===== config.mk =====
export PLATFORM = asap7
export DESIGN_NAME = dispatch5
export DESIGN_NICKNAME = d
export VERILOG_FILES = /design/src/rtl/rv64_dispatch_pkg.sv /design/src/rtl/dispatch_slot.sv /design/src/rtl/dispatch5.sv
export SDC_FILE = /design/constraint.sdc
export NUM_CORES = 1
export LEC_CHECK = 0
export ABC_CLOCK_PERIOD_IN_PS = 650
export BUFFER_PORTS_ARGS = -buffer_cell BUFx2_ASAP7_75t_R
export CAP_MARGIN = 20
export CELL_PAD_IN_SITES_DETAIL_PLACEMENT = 2
export CELL_PAD_IN_SITES_GLOBAL_PLACEMENT = 2
export CORE_MARGIN = 0.5
export CORE_UTILIZATION = 37
export CORNER = BC
export DETAILED_ROUTE_END_ITERATION = 16
export PLACE_DENSITY = 0.95
export RECOVER_POWER = 100
export SYNTH_ARGS = -nofsm -noshare
export SYNTH_HDL_FRONTEND = slang
export SYNTH_SLANG_ARGS = --single-unit
export TNS_END_PERCENT = 50

===== constraint.sdc =====
# times in ps, capacitances in fF
create_clock -name clk -period 650 [get_ports clk]
set_input_delay 65 -clock clk [delete_from_list [all_inputs] [get_ports clk]]
set_output_delay 65 -clock clk [all_outputs]
set_load 10 [all_outputs]

===== src/rtl/rv64_dispatch_pkg.sv =====
// Shared definitions for the 5-way operand/result dispatcher: channel map and select decode.
package rv64_dispatch_pkg;
  localparam int NUM_CH     = 5;
  localparam int SEL_WIDTH  = 3;
  localparam int CH_ALU     = 0;
  localparam int CH_MDU     = 1;
  localparam int CH_LSU     = 2;
  localparam int CH_CSR     = 3;
  localparam int CH_BRU     = 4;
  localparam int CH_DEFAULT = 0;

  typedef logic [SEL_WIDTH-1:0] sel_t;

  localparam sel_t SEL_MAX = sel_t'(NUM_CH - 1);

  function automatic logic sel_is_err(input sel_t sel);
    return sel > SEL_MAX;
  endfunction

  // Out-of-range selects fall back to the default channel
  function automatic sel_t sel_to_tgt(input sel_t sel);
    return sel_is_err(sel) ? sel_t'(CH_DEFAULT) : sel;
  endfunction
endpackage


===== src/rtl/dispatch_slot.sv =====
// One-entry holding slot: a fill loads a beat, a consumer handshake empties it.
module dispatch_slot #(
  parameter int DATA_WIDTH = 64
) (
  input  logic                  clk,
  input  logic                  rst,
  input  logic                  i_fill,
  input  logic [DATA_WIDTH-1:0] i_data,
  input  logic                  i_ready,
  output logic                  o_valid,
  output logic [DATA_WIDTH-1:0] o_data
);
  logic                  r_valid;
  logic [DATA_WIDTH-1:0] r_data;

  // A fill wins over a same-cycle drain so the slot sustains one beat per cycle
  always_ff @(posedge clk) begin
    if (rst) begin
      r_valid <= 1'b0;
      r_data  <= '0;
    end else if (i_fill) begin
      r_valid <= 1'b1;
      r_data  <= i_data;
    end else if (r_valid && i_ready) begin
      r_valid <= 1'b0;
    end
  end

  assign o_valid = r_valid;
  assign o_data  = r_data;
endmodule


===== src/rtl/dispatch5.sv =====
// 1-to-5 valid/ready router: each accepted beat lands in the holding slot of its target channel.
module dispatch5
  import rv64_dispatch_pkg::*;
#(
  parameter int DATA_WIDTH = 64,
  parameter int CNT_WIDTH  = 32
) (
  input  logic                         clk,
  input  logic                         rst,
  input  logic                         in_valid,
  output logic                         in_ready,
  input  logic [SEL_WIDTH-1:0]         in_sel,
  input  logic [DATA_WIDTH-1:0]        in_data,
  output logic [NUM_CH-1:0]            out_valid,
  input  logic [NUM_CH-1:0]            out_ready,
  output logic [NUM_CH*DATA_WIDTH-1:0] out_data,
  output logic                         sel_err,
  output logic [CNT_WIDTH-1:0]         beat_cnt
);
  sel_t                         w_tgt;
  logic                         w_in_ready;
  logic                         w_accept;
  logic [NUM_CH-1:0]            w_fill;
  logic [NUM_CH-1:0]            w_valid;
  logic [NUM_CH*DATA_WIDTH-1:0] w_data;
  logic                         r_sel_err;
  logic [CNT_WIDTH-1:0]         r_beat_cnt;

  assign w_tgt = sel_to_tgt(in_sel);
  // Ready depends only on the target slot, never on in_valid; forced high while in reset
  assign w_in_ready = rst | ~w_valid[w_tgt] | out_ready[w_tgt];
  assign w_accept   = in_valid & w_in_ready;

  for (genvar g = 0; g < NUM_CH; g++) begin : g_slot
    assign w_fill[g] = w_accept & (w_tgt == sel_t'(g));

    dispatch_slot #(
      .DATA_WIDTH(DATA_WIDTH)
    ) u_slot (
      .clk    (clk),
      .rst    (rst),
      .i_fill (w_fill[g]),
      .i_data (in_data),
      .i_ready(out_ready[g]),
      .o_valid(w_valid[g]),
      .o_data (w_data[g*DATA_WIDTH +: DATA_WIDTH])
    );
  end

  always_ff @(posedge clk) begin
    if (rst) begin
      r_sel_err  <= 1'b0;
      r_beat_cnt <= '0;
    end else begin
      r_sel_err <= w_accept & sel_is_err(in_sel);
      if (w_accept) begin
        r_beat_cnt <= r_beat_cnt + 1'b1;
      end
    end
  end

  assign in_ready  = w_in_ready;
  assign out_valid = w_valid;
  assign out_data  = w_data;
  assign sel_err   = r_sel_err;
  assign beat_cnt  = r_beat_cnt;
endmodule

==> flow_summary.yaml, run 1 <==
setup_path:
  crit_type: "reg -> reg"
  crit_path_start_kind: "register"
  slowest_delay_ps: 172
  path_cells: "NAND2x1 -> OA211x2 -> AOI21x1 -> AOI21x1 -> AO21x1 -> BUFx2 -> NAND2x1 -> OA211x2"
  slowest_stage: "AO21x1"
  crit_buf_inv: 1
  critPathMaxFanout: 65
  path_delay_family: "compound AO/OA/AOI/OAI gates"
  cp.arrival_ps: 518
  worstSetupEndpointType: "register"
  required_ps: 715
floorplanning:
  die_h_um: 25.4
  coreArea_um2: 590
  start_util: 0.372
  num_rows: 90
  die_w_um: 25.4
  num_io_pins: 434
  dieArea_um2: 643
detailed_routing:
  detail-route-antenna-nets: 0
  drc: 0
  drtIter0Drc: 427
  dr.pass1.iters: 4
  drt_wl_total_mm: 6.12
  viasPerCell: 7.36
  wl_per_cell_um: 2.77
  num_vias: 16300
placement:
  dp.cells: 2173
  placed_area_um2: 243
  dp_hpwl_mm: 4.35
  gp_congestion: 0.584
  port_buffers: 433
cts:
  numCtsBuffers: 20
  cts_htree_levels: 1
  cts_hold_buf: 0
  path_clk_slew_ps: 17
  clockBufferDepth: 3
  cts-resized-gates: 0
  cts-root-buf: "BUFx8"
  clock-sinks: 358
  cts_setup_buffers: 0
  cts_tree: "done"
  clk_latency_ps: 72
cells_and_area:
  stdcell_count: 2208
  syn_to_final_growth_pct: 14.3
  nets: 2090
  final_util: 0.425
  fillers: 3577
  design_area_um2: 251
  antenna_cells: 0
  drive_above_1_share: 0.419
hold_path:
  hp-class: "in -> reg"
sta:
  final_hold_viol_count: 0
  setup_viol: 0
  fmax_mhz: 2210
  grt_setup_unrepaired: "false"
  fin_crit_ps: 453
  post-route-period-util: 0.696
  slew_viol_final: 143
  skew_ps: 10.5
  relSlewSlack: -0.385
  tightest_slew_ps: 443
  tns_ps: 0
grt:
  busiest_layer: "M2"
  grt_util_m4: 0.0305
  grt_max_degree: 104
  gr-usage-m2: 0.252
  track_usage: 0.111
  grt_pass1_vias: 15800
  overflow: 0
  grt_pass1_wl_mm: 9.20
  grt_use_m3: 0.233
synthesis:
  ys_async_sr_fraction: 0
  synth-seq-area-share: 0.475
  ys_types: 34
  syn_inst: 1665
  synth_nets: 1740
  synth_commonest_cells: "INVx1, DFFHQNx1, NAND2x1, OA211x2, BUFx2"
  ys_warn_count: 1
  syn-mean-instance-area_um2: 0.132
  synth.most_common_cell: "INVx1"
  ys.flop_type: "DFFHQNx1"
  synth_area_um2: 220
  ys_ff_latch: 358
  netlist.area_leader.share: 0.475
  synthTopCellsByArea: "DFFHQNx1, OA211x2, NAND2x1"
  synth_top_cell_by_area: "DFFHQNx1"
flow_run:
  cap_violations: 3
power:
  p_leak_nw: 157
  powerDensity_nw_per_um2: 7720
  max-vdd-ir-drop_v: 0.00233
run_status:
  violations: "capacitance limit, slew limit"
  status: "complete, but fails checks"
per-layer routing:
| layer | wire (um) | share of wire |
|---|---|---|
| M6 | 0 | 0 |
| M4 | 590 | 0.096 |
| M7 | 5 | 0.00082 |
| M3 | 3040 | 0.50 |
| M5 | 212 | 0.035 |
| M2 | 2270 | 0.37 |
flip-flops by register name (all words and copies together) (netlist names):
signal,cells
beat_cnt,32
g_slot.u_slot.o_data,320
g_slot.u_slot.o_valid,5
sel_err,1
cell type report:
type	instances	area (um2)	share of cell area
sequential	358	104	0.416
inverter	366	16.1	0.0640
clock inverter	2	0.175	0.000697
tap	180	5.25	0.0209
clock buffer	33	8.72	0.0347
timing repair buffer	453	33.1	0.132
multi-input combinational	816	83.3	0.332
cells in the final DEF (no fill, tap or decap), types with 10 or more instances in the layout:
master,Yosys,final
AND3x1,14,14
AO21x1,16,21
AOI21x1,11,11
BUFx16f,0,18
BUFx2,54,455
DFFHQNx1,358,358
INVx1,364,364
NAND2x1,331,331
NOR2x1,18,18
OA211x2,328,328
OA21x2,15,15
OAI21x1,10,10
OR3x1,14,15
OR4x1,16,16
path summary, 6_finish.rpt:
path | to | slack [ps] | depth (start not counted) | startpoint
worst max register to register | g_slot[2].u_slot.o_data[15] | 197 | 8 | g_slot[3].u_slot.o_valid
worst max-delay path | g_slot[2].u_slot.o_data[15] | 197 | 8 | g_slot[3].u_slot.o_valid
worst min register to register | beat_cnt[7] | 42 | 1 | beat_cnt[7]
worst min-delay path | g_slot[1].u_slot.o_valid | 16 | 3 | out_ready[1]
report_power, final:
group | switching, mW | internal [mW] | total (mW)
clock | 0.300 | 0.377 | 0.677
combinational | 0.233 | 0.115 | 0.349
sequential | 0.0288 | 0.882 | 0.911
per-stage QoR:
stage	setup WS, ps	hold slack, ps	power, mW
2_1_floorplan	384	39.3	1.21
3_3_place_gp	278	41.5	1.28
3_5_place_dp	258	41.9	1.28
4_1_cts	308	10.9	1.94
5_1_grt	179	10.2	1.98
6_report	197	15.8	1.94
worst register-to-register path, stage delays in order (launching register included):
cell and delay (ps):
DFFHQNx1 46, NAND2x1 15, OA211x2 21, AOI21x1 10, AOI21x1 23, AO21x1 172, BUFx2 100, NAND2x1 35
OA211x2 30
logic make-up after synthesis:
| logic type | count (synthesis) | synth area share |
|---|---|---|
| DFF | 358 | 0.475 |
| buffers and inverters | 491 | 0.145 |
| AOI/OAI and AO/OA | 388 | 0.203 |
| xor gates and xnor gates | 3 | 0.00219 |
| and+or+nand+nor | 425 | 0.174 |
(Power assumes the default switching activity.)
==> run 2: changes to the inputs <==
--- a/config.mk
+++ b/config.mk
@@ -5,16 +5,16 @@
 export SDC_FILE = /design/constraint.sdc
 export NUM_CORES = 1
 export LEC_CHECK = 0
-export ABC_CLOCK_PERIOD_IN_PS = 650
+export ABC_CLOCK_PERIOD_IN_PS = 360
 export BUFFER_PORTS_ARGS = -buffer_cell BUFx2_ASAP7_75t_R
 export CAP_MARGIN = 20
 export CELL_PAD_IN_SITES_DETAIL_PLACEMENT = 2
 export CELL_PAD_IN_SITES_GLOBAL_PLACEMENT = 2
 export CORE_MARGIN = 0.5
-export CORE_UTILIZATION = 37
+export CORE_UTILIZATION = 31
 export CORNER = BC
 export DETAILED_ROUTE_END_ITERATION = 16
-export PLACE_DENSITY = 0.95
+export PLACE_DENSITY = 0.87
 export RECOVER_POWER = 100
 export SYNTH_ARGS = -nofsm -noshare
 export SYNTH_HDL_FRONTEND = slang
==> constraint.sdc (replaced) <==
# times in ps, capacitances in fF
create_clock -name clk -period 360 [get_ports clk]
set_input_delay 36 -clock clk [delete_from_list [all_inputs] [get_ports clk]]
set_output_delay 36 -clock clk [all_outputs]
set_load 10 [all_outputs]
==> flow_summary.yaml, run 2 (synthesis gave the netlist of run 1 again) <==
run_status:
  status: "finished, final reports clean"
floorplanning:
  die_w_um: 27.6
  dieArea_um2: 763
  coreArea_um2: 703
  start_util: 0.312
  die_h_um: 27.6
  num_io_pins: 434
  num_rows: 98
placement:
  gp_congestion: 0.578
  dp_hpwl_mm: 4.48
  placed_area_um2: 248
  dp.cells: 2265
  port_buffers: 433
sta:
  post-route-period-util: 0.879
  fmax_mhz: 3160
  tns_ps: 0
  grt_setup_unrepaired: "false"
  whs_ps: 2.89
  tightest_slew_ps: 171
  skew_ps: 6.44
  slew_viol_final: 0
  relSlewSlack: 0.466
  setup_viol: 0
  fin_crit_ps: 316
  final_hold_viol_count: 0
flow_run:
  cap_violations: 0
setup_path:
  critPathMaxFanout: 30
  r2r_cells: 8
  worstSetupEndpointType: "register"
  worstSetupStartpoint: "g_slot[3].u_slot.o_valid"
  cp.arrival_ps: 373
  slowest_stage: "AO21x1"
  path_cells: "NAND2x1 -> OA211x2 -> AOI21x1 -> AOI21x1 -> AO21x1 -> BUFx2 -> NAND2x1 -> OA211x2"
  required_ps: 417
  reg2reg_from: "g_slot[3].u_slot.o_valid"
  slowest_delay_ps: 65
  r2r_slack_ps: 44
  crit_type: "reg -> reg"
  reg2reg_to: "g_slot[4].u_slot.o_data[29]"
  crit_path_start_kind: "register"
cts:
  numCtsBuffers: 20
  clockBufferDepth: 3
  clk_latency_ps: 69
  cts_setup_buffers: 0
  path_clk_slew_ps: 17
  clock-sinks: 358
  cts-root-buf: "BUFx8"
  cts-resized-gates: 0
  cts_tree: "done"
  cts_htree_levels: 1
grt:
  grt_max_degree: 59
  grt_pass1_wl_mm: 10.0
  track_usage: 0.103
  grt_pass1_vias: 16900
  overflow: 0
detailed_routing:
  drtIter0Drc: 302
  num_vias: 17300
  wl_m2_mm: 2.60
  detail-route-antenna-nets: 0
  drt_wl_total_mm: 6.89
  m3WireLength_mm: 3.45
  dr.pass1.iters: 4
  routed-wl-m4_um: 600
  drc: 0
  wl_per_cell_um: 2.81
  viasPerCell: 7.06
cells_and_area:
  nets: 2271
  mostFrequentLayoutCell: "BUFx2"
  drive_above_1_share: 0.466
  largest_register_ffs: 320
  stdcell_count: 2455
  syn_to_final_growth_pct: 21.0
  design_area_um2: 266
  antenna_cells: 0
  layout_common_cells: "BUFx2, INVx1, DFFHQNx1, NAND2x1, OA211x2"
power:
  p_leak_nw: 165
  max-vdd-ir-drop_v: 0.00463
  finalPower_mw: 3.46
  powerDensity_nw_per_um2: 13000
hold_path:
  min_path_cells: 3
  whs_endpoint: "g_slot[3].u_slot.o_data[8]"
  hold_start: "in_data[8]"
  hp-class: "in -> reg"
run 2: routing by layer:
layer	GRT usage	part of all wire	vias up
M3	0.222	0.50	1025
M2	0.228	0.38	9627
M5	0.0215	0.035	2
M1	-	-	6405
M4	0.0298	0.087	276
M7	0	0	-
M6	0	0	0
run 2: worst max path at each step:
stage	endpoint	slack (ps)	depth (start not counted)
floorplan	beat_cnt[29]	127	7
global route	g_slot[0].u_slot.o_data[36]	38	8
detailed placement	g_slot[3].u_slot.o_data[32]	75	9
finish	g_slot[4].u_slot.o_data[29]	44	8
CTS	in_ready	51	6
global placement	g_slot[3].u_slot.o_data[32]	82	9
run 2: worst max-delay path: cells and delay by family, from the launching register on:
kind | cells | cell delay [ps]
AOI/OAI and AO/OA | 5 | 146
buffers and inverters | 1 | 65
DFF | 1 | 45
and+or+nand+nor | 2 | 30
run 2: report_power, final:
| part | total [mW] | switching, mW | internal [mW] |
|---|---|---|---|
| clock | 1.15 | 0.566 | 0.585 |
| combinational | 0.664 | 0.437 | 0.227 |
| sequential | 1.65 | 0.0527 | 1.59 |
| total | 3.46 | 1.06 | 2.40 |
run 2: layout make-up:
cell class,instances,area (um2)
clock buffers,28,7.39
clock inverters,7,0.919
fillers,4202,437
inverters,366,16.1
multi-input cells,816,83.1
flip-flops and latches,358,104
well taps,246,7.17
repair buffers,634,46.6
run 2: per-stage QoR:
step | worst slack (ps) | util
floorplan | 127 | -
CTS | 51.3 | 0.379
global route | 37.9 | 0.378
global placement | 82.3 | 0.352
detailed placement | 75.3 | 0.352
finish | 43.6 | 0.378
run 2: repair_timing:
action,in CTS,in global routing
endpoints found under the setup margin,0,0
endpoints found under the hold margin,326,23
hold buffers,144,11
